<file path="config.mk">
export PLATFORM = ihp-sg13g2
export DESIGN_NAME = cpu_boot_sequencer
export DESIGN_NICKNAME = d
export VERILOG_FILES = /design/src/rtl/cpu_boot_sequencer.sv
export SDC_FILE = /design/constraint.sdc
export NUM_CORES = 1
export LEC_CHECK = 0
export ABC_AREA = 1
export BUFFER_PORTS_ARGS = -buffer_cell sg13g2_buf_4
export CAP_MARGIN = 20
export CORE_ASPECT_RATIO = 0.9
export CORE_MARGIN = 20
export CORE_UTILIZATION = 50
export DETAILED_ROUTE_END_ITERATION = 12
export PLACE_DENSITY = 0.72
export RECOVER_POWER = 50
export SYNTH_ARGS = -nofsm -noshare
export SYNTH_HDL_FRONTEND = slang
export SYNTH_SLANG_ARGS = --single-unit
</file>
<file path="constraint.sdc">
create_clock -name clk -period 3.1 [get_ports clk]
set_input_delay 0.62 -clock clk [delete_from_list [all_inputs] [get_ports clk]]
set_output_delay 0.62 -clock clk [all_outputs]
set_load 0.05 [all_outputs]
</file>
<file path="src/rtl/cpu_boot_sequencer.sv">
// cpu_boot_sequencer: holds the CPU in reset while a program image arrives
// as a byte stream (32-bit little-endian length header, then data words),
// writes each assembled word to instruction/data RAM and then releases the
// CPU reset so it starts fetching at PC 0.
// Optional feature: define CPU_BOOT_CHECKSUM_EN to require a trailing
// 32-bit modular sum of the data words before the CPU is released.
module cpu_boot_sequencer #(
  parameter logic [31:0] BASE_ADDR = 32'h0000_0000,
  parameter int          MAX_WORDS = 4096
) (
  input  logic        clk,
  input  logic        rst,
  input  logic [7:0]  rx_data,
  input  logic        rx_valid,
  output logic        rx_ready,
  input  logic        boot_req,
  output logic [31:0] mem_addr,
  output logic [31:0] mem_wdata,
  output logic [3:0]  mem_wenable,
  output logic        cpu_rst_n,
  output logic        done,
  output logic        error
);

  localparam logic [31:0] MAX_LEN = MAX_WORDS;

  typedef enum logic [2:0] {
    S_LEN,
    S_DATA,
    S_WRITE,
`ifdef CPU_BOOT_CHECKSUM_EN
    S_CSUM,
`endif
    S_RUN,
    S_ERROR
  } state_t;

  state_t      state;
  logic [1:0]  byte_cnt;
  logic [31:0] word_idx;
  logic [31:0] len;
  logic [31:0] shift;
  logic [31:0] full;
  logic        accept;
  logic        last_byte;
`ifdef CPU_BOOT_CHECKSUM_EN
  logic [31:0] sum;
`endif

  assign accept    = rx_valid & rx_ready;
  // New bytes enter at the top, so after four shifts the first byte sits in [7:0].
  assign full      = {rx_data, shift[31:8]};
  assign last_byte = accept && (byte_cnt == 2'd3);

  // Byte assembly and length capture (datapath, no reset needed).
  always_ff @(posedge clk) begin
    if (accept) shift <= full;
    if (last_byte && state == S_LEN) len <= full;
  end

  // Boot FSM with registered handshake, RAM write port and CPU control.
  always_ff @(posedge clk) begin
    if (rst) begin
      state       <= S_LEN;
      byte_cnt    <= 2'd0;
      word_idx    <= 32'd0;
      rx_ready    <= 1'b0;
      mem_wenable <= 4'b0000;
      mem_addr    <= BASE_ADDR;
      mem_wdata   <= 32'd0;
      cpu_rst_n   <= 1'b0;
      done        <= 1'b0;
      error       <= 1'b0;
`ifdef CPU_BOOT_CHECKSUM_EN
      sum         <= 32'd0;
`endif
    end else begin
      if (accept) byte_cnt <= byte_cnt + 2'd1;
      case (state)
        S_LEN: begin
          rx_ready <= 1'b1;
          if (last_byte) begin
            word_idx <= 32'd0;
`ifdef CPU_BOOT_CHECKSUM_EN
            sum      <= 32'd0;
`endif
            if (full > MAX_LEN) begin
              state    <= S_ERROR;
              rx_ready <= 1'b0;
              error    <= 1'b1;
            end else if (full == 32'd0) begin
`ifdef CPU_BOOT_CHECKSUM_EN
              state     <= S_CSUM;
`else
              state     <= S_RUN;
              rx_ready  <= 1'b0;
              cpu_rst_n <= 1'b1;
              done      <= 1'b1;
`endif
            end else begin
              state <= S_DATA;
            end
          end
        end
        S_DATA: begin
          if (last_byte) begin
            state       <= S_WRITE;
            rx_ready    <= 1'b0;
            mem_wenable <= 4'b1111;
            mem_addr    <= BASE_ADDR + (word_idx << 2);
            mem_wdata   <= full;
          end
        end
        S_WRITE: begin
          mem_wenable <= 4'b0000;
          word_idx    <= word_idx + 32'd1;
`ifdef CPU_BOOT_CHECKSUM_EN
          sum         <= sum + mem_wdata;
`endif
          if (word_idx + 32'd1 == len) begin
`ifdef CPU_BOOT_CHECKSUM_EN
            state     <= S_CSUM;
            rx_ready  <= 1'b1;
`else
            // Write enable drops on this same edge, so the CPU never runs during a write.
            state     <= S_RUN;
            cpu_rst_n <= 1'b1;
            done      <= 1'b1;
`endif
          end else begin
            state    <= S_DATA;
            rx_ready <= 1'b1;
          end
        end
`ifdef CPU_BOOT_CHECKSUM_EN
        S_CSUM: begin
          if (last_byte) begin
            rx_ready <= 1'b0;
            if (full == sum) begin
              state     <= S_RUN;
              cpu_rst_n <= 1'b1;
              done      <= 1'b1;
            end else begin
              state <= S_ERROR;
              error <= 1'b1;
            end
          end
        end
`endif
        S_RUN: begin
          if (boot_req) begin
            state     <= S_LEN;
            rx_ready  <= 1'b1;
            cpu_rst_n <= 1'b0;
            done      <= 1'b0;
            word_idx  <= 32'd0;
            byte_cnt  <= 2'd0;
          end
        end
        S_ERROR: begin
          if (boot_req) begin
            state    <= S_LEN;
            rx_ready <= 1'b1;
            error    <= 1'b0;
            word_idx <= 32'd0;
            byte_cnt <= 2'd0;
          end
        end
        default: begin
          state    <= S_LEN;
          rx_ready <= 1'b0;
        end
      endcase
    end
  end

endmodule

</file>
==> Yosys cells after proc, flatten, opt, wreduce, memory -nomap -nowiden <==
Cells that the tools add are included.
{ "word_totals": {"register_bits": 170, "in_bits": 12, "out_inout_bits": 72, "word_cells": 78} }
{ "classes": {"add_sub_neg": 2, "n_lt_le_gt_ge": 1, "n_eq_ne": 16, "muxes": 31, "bitwise": 1, "reduce_logical": 16} }
{ "op_table": {"columns": ["cell", "count"], "rows": [
  ["$pmux 32 s3", 1],
  ["$mux 32", 2],
  ["$add 32x1->32 const B", 1],
  ["$eq 32x32->1", 1],
  ["$gt 32x13->1 const B", 1],
  ["$logic_not 32->1", 1],
  ["$ne 2x2->1 const B", 7],
  ["$mux 1", 13],
  ["$mux 3", 4],
  ["$pmux 3 s4", 1],
  ["$mux 2", 5],
  ["$reduce_and 3->1", 3],
  ["$pmux 4 s2", 1],
  ["$eq 3x2->1 const B", 2],
  ["$ne 2x1->1 const B", 3],
  ["$reduce_and 6->1", 1],
  ["$reduce_bool 3->1", 2],
  ["$mux 4", 1],
  ["$pmux 1 s4", 1],
  ["$reduce_and 2->1", 2],
  ["$reduce_and 4->1", 1],
  ["$reduce_bool 2->1", 2],
  ["$eq 3x1->1 const B", 1],
  ["$eq 3x3->1 const B", 1],
  ["other kinds (8)", 9]
]} }

==> Depth between registers and ports, before layout <==
Gate-level depths: netlist (run 1).
{ "logic_depth": {"depth_word": 5, "mapped_depth": 28, "ltp_nobuf": 27} }

==> Worst setup path after synthesis (run 1) <==
Ideal clock, no wire load.
{ "synth_timing": {"path_type": "flip-flop to flip-flop", "start": "register word_idx[0]", "end": "register rx_ready", "setup_time_ps": 118, "t_arrival_ps": 2457, "required_ps": 2982, "setup_slack_ps": 525, "stages_incl_launch_ff": 20, "n_path_buf": 1, "synth_period_minus_slack_ps": 2575, "path_cell_list": "dfrbpq_1 > buf_8 > nand3_1 > nor3_2 > nand4_1 > nor3_2 > nand4_1 > nor3_2 > nand4_1 > nor3_2 > nand4_1 > nor3_2 > nand2_1 > xnor2_1 > xnor2_1 > nor2_1 > nand4_1 > nand2_1 > nand2b_2 > nor2b_2"} }
{ "synth_via": {"elab_chain_cells": 4} }
{ "synth_rtl": {"columns": ["item", "line_no", "rtl"], "rows": [
  ["from (decl)", "40", "logic [31:0] word_idx;"],
  ["from (signal assigned)", "116", "word_idx <= word_idx + 32'd1;"],
  ["$add 32x1->32", "120", "if (word_idx + 32'd1 == len) begin"],
  ["$eq 32x32->1", "120", null],
  ["$ne 2x2->1 (no line)", null, null],
  ["$reduce_and 3->1 (no line)", null, null],
  ["to (signal assigned)", "108", "rx_ready <= 1'b0;"],
  ["to (signal assigned)", "132", "rx_ready <= 1'b1;"],
  ["to (signal assigned)", "153", "rx_ready <= 1'b1;"],
  ["to (decl)", "15", "output logic rx_ready,"]
]} }
Every way passes these cells.
A chain may end at the register's enable or synchronous reset.

==> Worst setup path after layout (run 1) <==
Ends and elaborated chain as after synthesis.

==> results.toml, run 1 <==
[status]
status = "complete, but fails checks"
violations = "fanout limit"

[final_layout]
antenna_cells = 0
final_layout_size_suffix_gt1_share_pct = 6.43
nets = 1227
fin_util_pct = 63.8
area_delta_synth_final_pct = 24.7

[pwr]
peakVddDrop_mv = 5.51
swShare_pct = 19.6
clkPwrFrac_pct = 37.3
p_leak_nw = 699
seq_power_share_pct = 53.8
internal_power_mw = 4.76
netSwitchingPower_mw = 1.16
comb_power_share_pct = 9.0
powerDensity_nw_per_um2 = 341

[synth]
yosysWarningCount = 1
yosys.area.top_type = "dfrbpq_1"
synth_seq_cells = 159
ys_top_cells_by_area = "dfrbpq_1 (56%), nand2_1 (8.3%), o21ai_1 (7.4%)"
synth_top_area_share_pct = 55.9
synth.most_common_cell = "nand2_1"
ys_dominant_reg_cell = "dfrbpq_1"
synthSimpleGateAreaFrac_pct = 19.0
syn_avg_cell_area_sq_um = 15.4
ys_types = 26
synth_compound_gate_area_share_pct = 15.2
synth_xor_area_share_pct = 2.08
yosys-mux-area-fraction_pct = 0
synth_area_sq_um = 13900
netlist_instances = 906
yosys-top-cells-count = "nand2_1 (160), dfrbpq_1 (159), inv_1 (123)"
synth_comb_area_leader = "simple AND/OR/NAND/NOR gates"
yosysSeqAreaShare_pct = 55.9

[drt]
vias = 6463
detail_route.wl_per_cell_um = 21.5
drt-pass1-iter-count = 4
drt_iter0_drc = 289
post-route-drc-count = 0
wl_um = 26100
antenna_left = 0
via_per_inst = 5.32

[worst_hold_path]
hp-class = "reg2reg"

[global_route]
overflow = 0
gr-usage-all-layers_pct = 8.18
antenna_found_initial = 0
grt_pass1_wl_um = 40700
grt_pass1_vias = 6558
grt_max_degree = 17

[clocking]
clk_pin_slew_worst_paths_ps = 30
clkLatencyLatePin_ps = 370
numCtsBuffers = 49
tritoncts = "built"
cts_sinks = 159
h-tree-depth = 5
cts_resized = 0
cts_buffer_depth = 3
cts_root_buf = "buf_8"

[run]
maxCapViolCount = 0

[sta]
period_share_pct = 90.5
max_freq_ghz = 0.356
drv_fanout = 1
finalMaxSlewViolations = 0
finalHoldViolations = 0
rsz0062_at_grt = "false"
setup_viol = 0
setup_tns_ps = 0
fin_worst_skew_ps = 6.85
worst_pin_slew_ps = 367
slew_headroom_pct = 85.4
post-route-min-period_ps = 2810

[die]
core_sq_um = 27200
fp.dieH_um = 198
nWellTaps = 0
rows = 41
chipWidth_um = 216
pin_count = 84
die_area_sq_um = 42800
start_util_pct = 51.2

[placement]
place_hpwl_um = 20500
gp_congestion = 0.523
portBuffers = 81

[setup_path]
cp_max_fo = 6
critical_path_class = "reg2reg"
endpoint_kind = "flip-flop"
cp.arrival_ps = 3070
crit_required_ps = 3360
worstSetupStartpointType = "flip-flop"
==> kinds of logic (layout without fill, tap and decap cells) <==
family          after synthesis  after routing
xor+xnor                     20             20
buf+inv                     177            326
compound gates              229            229
flops                       159            159
other cells                   2            161
simple gates                319            319
==> through the flow <==
step / hold WS [ps] / power [mW] / cell area, sq um / instances / worst slack (ps)
after floorplan: 268 / 3.56 / 15100 / 1065 / 525
after global placement: 279 / 3.73 / 16300 / 1158 / 305
after detailed placement: 282 / 3.74 / 16300 / 1158 / 138
after CTS: 291 / 5.96 / 17800 / 1208 / 131
after global routing: 307 / 6.13 / 17400 / 1214 / 5.23
final: 293 / 5.92 / 17400 / 1214 / 294
==> cell usage in the layout (no fill, tap or decap) <==
| cell | n |
|---|---|
| inv_1 | 124 |
| buf_2 | 1 |
| nand3_1 | 49 |
| nor3_1 | 13 |
| nor2_1 | 49 |
| a21oi_1 | 96 |
| dfrbpq_1 | 159 |
| a221oi_1 | 2 |
| nand2_1 | 160 |
| nand4_1 | 14 |
| xor2_1 | 6 |
| nand2b_1 | 4 |
| xnor2_1 | 14 |
| buf_16 | 16 |
| buf_4 | 10 |
| nand2_2 | 5 |
| buf_8 | 33 |
| a22oi_1 | 18 |
| tiehi | 159 |
| nor2b_2 | 2 |
| tielo | 2 |
| buf_1 | 140 |
| nand2b_2 | 1 |
| nor3_2 | 9 |
| dlygate4sd2_1 | 1 |
| nor4_1 | 8 |
| nor2b_1 | 5 |
| inv_2 | 1 |
| o21ai_1 | 113 |
==> state kept, by name (all words and copies together), names as in the netlist <==
register	cells
byte_cnt	2
done	1
error	1
len	32
mem_addr	30
mem_wdata	32
mem_wenable	1
rx_ready	1
shift	24
state	3
word_idx	32
==> metal layers <==
layer	track usage [%]	wire [um]	vias up
Metal5	0	1	-
Metal1	-	-	3558
Metal2	18.0	12800	2797
Metal3	14.9	12900	106
Metal4	0.0411	442	2
==> power groups by stage <==
stage / Sequential [mW] / Combinational [mW] / Clock, mW
final: 3.18 / 0.530 / 2.21
after floorplan: 3.17 / 0.387 / 0
after global placement: 3.21 / 0.521 / 0
after CTS: 3.19 / 0.538 / 2.23
after detailed placement: 3.21 / 0.533 / 0
after global routing: 3.21 / 0.598 / 2.33
==> final timing paths <==
| kind | slack, ps | start | cells past startpoint | end |
|---|---|---|---|---|
| max | 290 | word_idx[0] | 21 | rx_ready |
| min | 290 | shift[21] | 2 | shift[21] |
| max reg2reg | 290 | word_idx[0] | 21 | rx_ready |
| min reg2reg | 290 | shift[21] | 2 | shift[21] |
==> layout make-up <==
class	count	area, sq um
flip-flops and latches	159	7790
clock buffers	49	1500
fillers	1435	9840
repair buffers	152	1180
multi-input cells	568	5050
tie cells	161	1170
clock inverters	1	5.44
inverters	124	677
==> repair_timing <==
item | in CTS | in global routing
setup buffers | 0 | 6
setup endpoints to repair | 0 | 3
hold endpoints to repair | 0 | 0
hold buffers | 0 | 0
==> critical path, cell delays in order, from the launching register on <==
cell and delay (ps):
dfrbpq_1 240, nand2_2 100, nor3_2 120, nand4_1 110
buf_2 120, nor3_2 90, nand4_1 230, nor3_2 130
nand4_1 180, nor3_2 110, nand3_1 150, nor3_1 160
nand3_1 150, nand2_1 90, nand2_1 60, nand2_1 40
nand3_1 80, nor3_1 140, nand4_1 190, nand2_1 80
nand2b_2 50, nor2b_2 80
No activity file was read; power rests on OpenSTA's default activity.
==> run 2: changes to the inputs <==
--- a/config.mk
+++ b/config.mk
@@ -12,7 +12,7 @@
 export CORE_MARGIN = 20
 export CORE_UTILIZATION = 50
 export DETAILED_ROUTE_END_ITERATION = 12
-export PLACE_DENSITY = 0.72
+export PLACE_DENSITY = 0.74
 export RECOVER_POWER = 50
 export SYNTH_ARGS = -nofsm -noshare
 export SYNTH_HDL_FRONTEND = slang
==> constraint.sdc (replaced) <==
create_clock -name clk -period 2.2 [get_ports clk]
set_input_delay 0.44 -clock clk [delete_from_list [all_inputs] [get_ports clk]]
set_output_delay 0.44 -clock clk [all_outputs]
set_load 0.05 [all_outputs]
==> results.toml, run 2 (synthesis results as in run 1) <==
[sta]
hold_ws_ps = 237
period_share_pct = 121
final.setup.worst_slack_ps = -452
max_freq_ghz = 0.377
rsz0062_at_grt = "true"
worst_pin_slew_ps = 344
slew_headroom_pct = 86.3
drv_fanout = 1
fin_worst_skew_ps = 12.9
setup_viol = 8
post-route-min-period_ps = 2650
finalMaxSlewViolations = 0
finalHoldViolations = 0

[die]
nWellTaps = 0
fp.dieH_um = 198
rows = 41
core_sq_um = 27200
start_util_pct = 51.2
pin_count = 84
chipWidth_um = 216
die_area_sq_um = 42800

[global_route]
overflow = 0
gr-usage-all-layers_pct = 8.96
grt_pass1_vias = 7192
grt_pass1_wl_um = 44700
antenna_found_initial = 0
grt_max_degree = 17

[drt]
drt_iter0_drc = 336
detail_route.wl_per_cell_um = 21.3
wl_um = 28300
vias = 6918
via_per_inst = 5.20
route.metal3.wl_um = 13100
wl_metal2_um = 14400
drt-pass1-iter-count = 4
post-route-drc-count = 0
antenna_left = 0
dr_wl_metal4_um = 766

[pwr]
seq_power_share_pct = 53.5
clkPwrFrac_pct = 37.1
powerDensity_nw_per_um2 = 458
internal_power_mw = 6.72
p_leak_nw = 652
swShare_pct = 20.0
peakVddDrop_mv = 9.27
netSwitchingPower_mw = 1.68
finalPower_mw = 8.39
comb_power_share_pct = 9.3

[run]
maxCapViolCount = 0

[setup_path]
crit_required_ps = 2440
crit_family = "simple AND/OR/NAND/NOR gates"
worstSetupStartpoint = "word_idx[2]"
r2r-start = "word_idx[2]"
crit_slowest_cell = "dfrbpq_2"
cp_common_cell = "buf_1"
cpPeakStageDelay_ps = 200
crit_buf_inv = 15
critical_path_class = "reg2reg"
cp_max_fo = 4
endpoint_kind = "flip-flop"
worstSetupStartpointType = "flip-flop"
cp.arrival_ps = 2900

[final_layout]
final_layout_size_suffix_gt1_share_pct = 8.72
area_delta_synth_final_pct = 31.6
layout_common_cells = "buf_1 (247), tiehi (159), dfrbpq_1 (156)"
final_area_sq_um = 18300
final_common_cell = "buf_1"
fin_util_pct = 67.4
nets = 1343
reg.largest.list = "len: 32 flops, mem_wdata: 32 flops, word_idx: 32 flops"
antenna_cells = 0

[clocking]
cts_root_buf = "buf_8"
clk_pin_slew_worst_paths_ps = 30
cts_buffer_depth = 3
numCtsBuffers = 49
h-tree-depth = 5
clkLatencyLatePin_ps = 380
cts_sinks = 159
tritoncts = "built"

[placement]
place_hpwl_um = 21500
gp_congestion = 0.510
portBuffers = 81
place_area_sq_um = 17000
pre_cts_ws_ps = -354

[worst_hold_path]
hp-class = "in2reg"
hp-start = "rst"

[status]
violations = "fanout limit, setup timing"
status = "complete, but fails checks"
-- run 2: final cells by class --
| type | instances | area (sq um) |
|---|---|---|
| clock inverters | 1 | 5.44 |
| tie cells | 161 | 1170 |
| clock buffers | 49 | 1500 |
| flip-flops and latches | 159 | 7790 |
| repair buffers | 268 | 2040 |
| fillers | 1361 | 8890 |
| inverters | 124 | 688 |
| multi-input cells | 568 | 5140 |
-- run 2: power by group through the flow --
| stage | combinational [mW] | clock, mW | sequential (mW) |
|---|---|---|---|
| after global placement | 0.748 | 0 | 4.51 |
| after detailed placement | 0.777 | 0 | 4.52 |
| final | 0.783 | 3.12 | 4.49 |
| after CTS | 0.788 | 3.14 | 4.49 |
| after floorplan | 0.545 | 0 | 4.47 |
| after global routing | 0.880 | 3.28 | 4.52 |
-- run 2: path summary, 6_finish.rpt --
check / end / slack (ps) / cells after the start
setup / recovery: word_idx[26] / -450 / 27
hold / removal: word_idx[24] / 240 / 2
setup reg to reg: word_idx[26] / -450 / 27
hold reg to reg: shift[29] / 290 / 2
-- run 2: through the flow --
stage                     cells  TNS, ps
final                      1330    -1940
after global routing       1330    -4630
after CTS                  1320    -1350
after detailed placement   1248    -1060
after global placement     1248     -675
after floorplan            1065     -928
-- run 2: what timing repair did --
action,in CTS,in global routing
pin swaps,9,12
setup buffers,22,14
gates resized for setup,14,22
endpoints found under the setup margin,5,13
hold buffers,0,0
gates cloned,0,0
-- run 2: layer usage --
layer   part of all wire, %  vias to the layer above  track usage [%]
Metal1                    -                     3785                -
Metal2                   51                     2986             20.6
Metal3                   46                      145             15.4
Metal4                  2.7                        2            0.236
Metal5                    0                        -                0
==> run 3: changes to the inputs <==
--- a/config.mk
+++ b/config.mk
@@ -9,7 +9,6 @@
 export BUFFER_PORTS_ARGS = -buffer_cell sg13g2_buf_4
 export CAP_MARGIN = 20
 export CORE_ASPECT_RATIO = 0.9
-export CORE_MARGIN = 20
 export CORE_UTILIZATION = 50
 export DETAILED_ROUTE_END_ITERATION = 12
 export PLACE_DENSITY = 0.74
==> results.toml, run 3 (synthesis results as in run 1) <==
[drt]
antenna_left = 0
vias = 6893
drt_iter0_drc = 338
drt-pass1-iter-count = 4
via_per_inst = 5.22
detail_route.wl_per_cell_um = 20.8
wl_um = 27500
post-route-drc-count = 0

[final_layout]
fin_util_pct = 67.2
register_area_sq_um = 7790
multiInputGateArea_sq_um = 5140
final_common_cell = "buf_1"
stdcell_count = 1321
area_delta_synth_final_pct = 31.2
final_layout_size_suffix_gt1_share_pct = 8.93
antenna_cells = 0
fillers = 1366
layout_common_cells = "buf_1 (231), tiehi (159), dfrbpq_1 (157)"
nets = 1334
reg.largest.list = "len: 32 flops, mem_wdata: 32 flops, word_idx: 32 flops"

[pwr]
clkPwrFrac_pct = 37.0
peakVddDrop_mv = 17.6
finalPower_mw = 8.35
powerDensity_nw_per_um2 = 457
seq_power_share_pct = 53.7
p_leak_nw = 655
netSwitchingPower_mw = 1.63
swShare_pct = 19.5
comb_power_share_pct = 9.3
internal_power_mw = 6.72

[setup_path]
cpPeakStageDelay_ps = 190
cp_common_cell = "nand4_1"
crit_required_ps = 2450
cp_max_fo = 3
crit_slowest_cell = "dfrbpq_2"
critical_path_class = "reg2reg"
cp.arrival_ps = 2920
cp_cell_sequence = "nand2_2, nor3_2, nand4_1, nor3_2, nand4_1, nor3_2, buf_1, nand4_1, nor3_1, nand3_1, nor2_2, nand3_1, buf_1, o21ai_1, nand2_1, xnor2_1, nor2b_2, nand4_1, nand2_1, nand2b_2, nor2b_2"
worstSetupStartpointType = "flip-flop"
endpoint_kind = "flip-flop"

[sta]
final.setup.worst_slack_ps = -468
worst_pin_slew_ps = 349
rsz0062_at_grt = "true"
drv_fanout = 1
fin_worst_skew_ps = 4.57
setup_viol = 10
finalHoldViolations = 0
slew_headroom_pct = 86.1
finalMaxSlewViolations = 0
hold_ws_ps = 220
period_share_pct = 121
max_freq_ghz = 0.375
post-route-min-period_ps = 2670

[clocking]
h-tree-depth = 5
clkLatencyLatePin_ps = 370
tritoncts = "built"
clk_pin_slew_worst_paths_ps = 30
cts_root_buf = "buf_8"
cts_sinks = 159
cts_buffer_depth = 3
numCtsBuffers = 49

[die]
rows = 41
nWellTaps = 0
die_area_sq_um = 40800
start_util_pct = 51.2
pin_count = 84
chipWidth_um = 211
core_sq_um = 27200
fp.dieH_um = 193

[worst_hold_path]
hp-class = "in2reg"

[global_route]
grt_pass1_vias = 6849
gr-usage-all-layers_pct = 9.06
grt_max_degree = 17
grt_pass1_wl_um = 43200
overflow = 0
antenna_found_initial = 0

[run]
maxCapViolCount = 0

[placement]
pre_cts_ws_ps = -346
dp.cells = 1246
portBuffers = 81
gp_congestion = 0.503
place_hpwl_um = 20800

[status]
violations = "fanout limit, setup timing"
status = "complete, but fails checks"
[run 3: metal layers]
layer / vias up / part of all wire, % / routed length [um] / GRT usage, %
Metal1: 3779 / - / - / -
Metal2: 2978 / 49 / 13500 / 21.0
Metal3: 133 / 47 / 13100 / 15.7
Metal4: 3 / 3.3 / 899 / 0.122
Metal5: - / 0.16 / 43 / 0
[run 3: per-stage QoR]
stage	cell area (sq um)	setup TNS (ps)
floorplan	15100	-928
global placement	17000	-802
detailed placement	17000	-992
CTS	18700	-1210
global route	18300	-3840
finish	18300	-1810
[run 3: critical path, delay by kind of cell (launching register included)]
| family | cells | cell delay [ps] |
|---|---|---|
| AO/OA/AOI/OAI | 1 | 120 |
| buffers and inverters | 2 | 200 |
| AND/OR/NAND/NOR | 17 | 1960 |
| flip-flops | 1 | 190 |
| XOR/XNOR | 1 | 80 |
[run 3: what timing repair did]
action	CTS	global route
hold buffers	0	0
setup buffers	16	16
cloned	0	0
gates resized for setup	10	19
pin swaps	6	13
endpoints found under the setup margin	4	11
[run 3: power by group through the flow]
stage | logic (mW) | clock network [mW] | registers (mW)
3_3_place_gp | 0.750 | 0 | 4.51
4_1_cts | 0.781 | 3.13 | 4.49
6_report | 0.773 | 3.09 | 4.49
3_5_place_dp | 0.772 | 0 | 4.52
5_1_grt | 0.876 | 3.27 | 4.52
2_1_floorplan | 0.545 | 0 | 4.47
[run 3: path summary, 6_finish.rpt]
check,startpoint,endpoint,slack (ps),cells past startpoint
worst max-delay path,word_idx[1],rx_ready,-470,21
worst max register to register,word_idx[1],rx_ready,-470,21
worst min-delay path,rst,word_idx[1],220,2
worst min register to register,shift[21],shift[21],290,2
[run 3: layout make-up]
cell class / count / area share [%]
repair buffers: 259 / 10.9
clock inverters: 1 / 0.0298
inverters: 124 / 3.71
flip-flops and latches: 159 / 42.6
clock buffers: 49 / 8.23
tie cells: 161 / 6.39
multi-input cells: 568 / 28.1
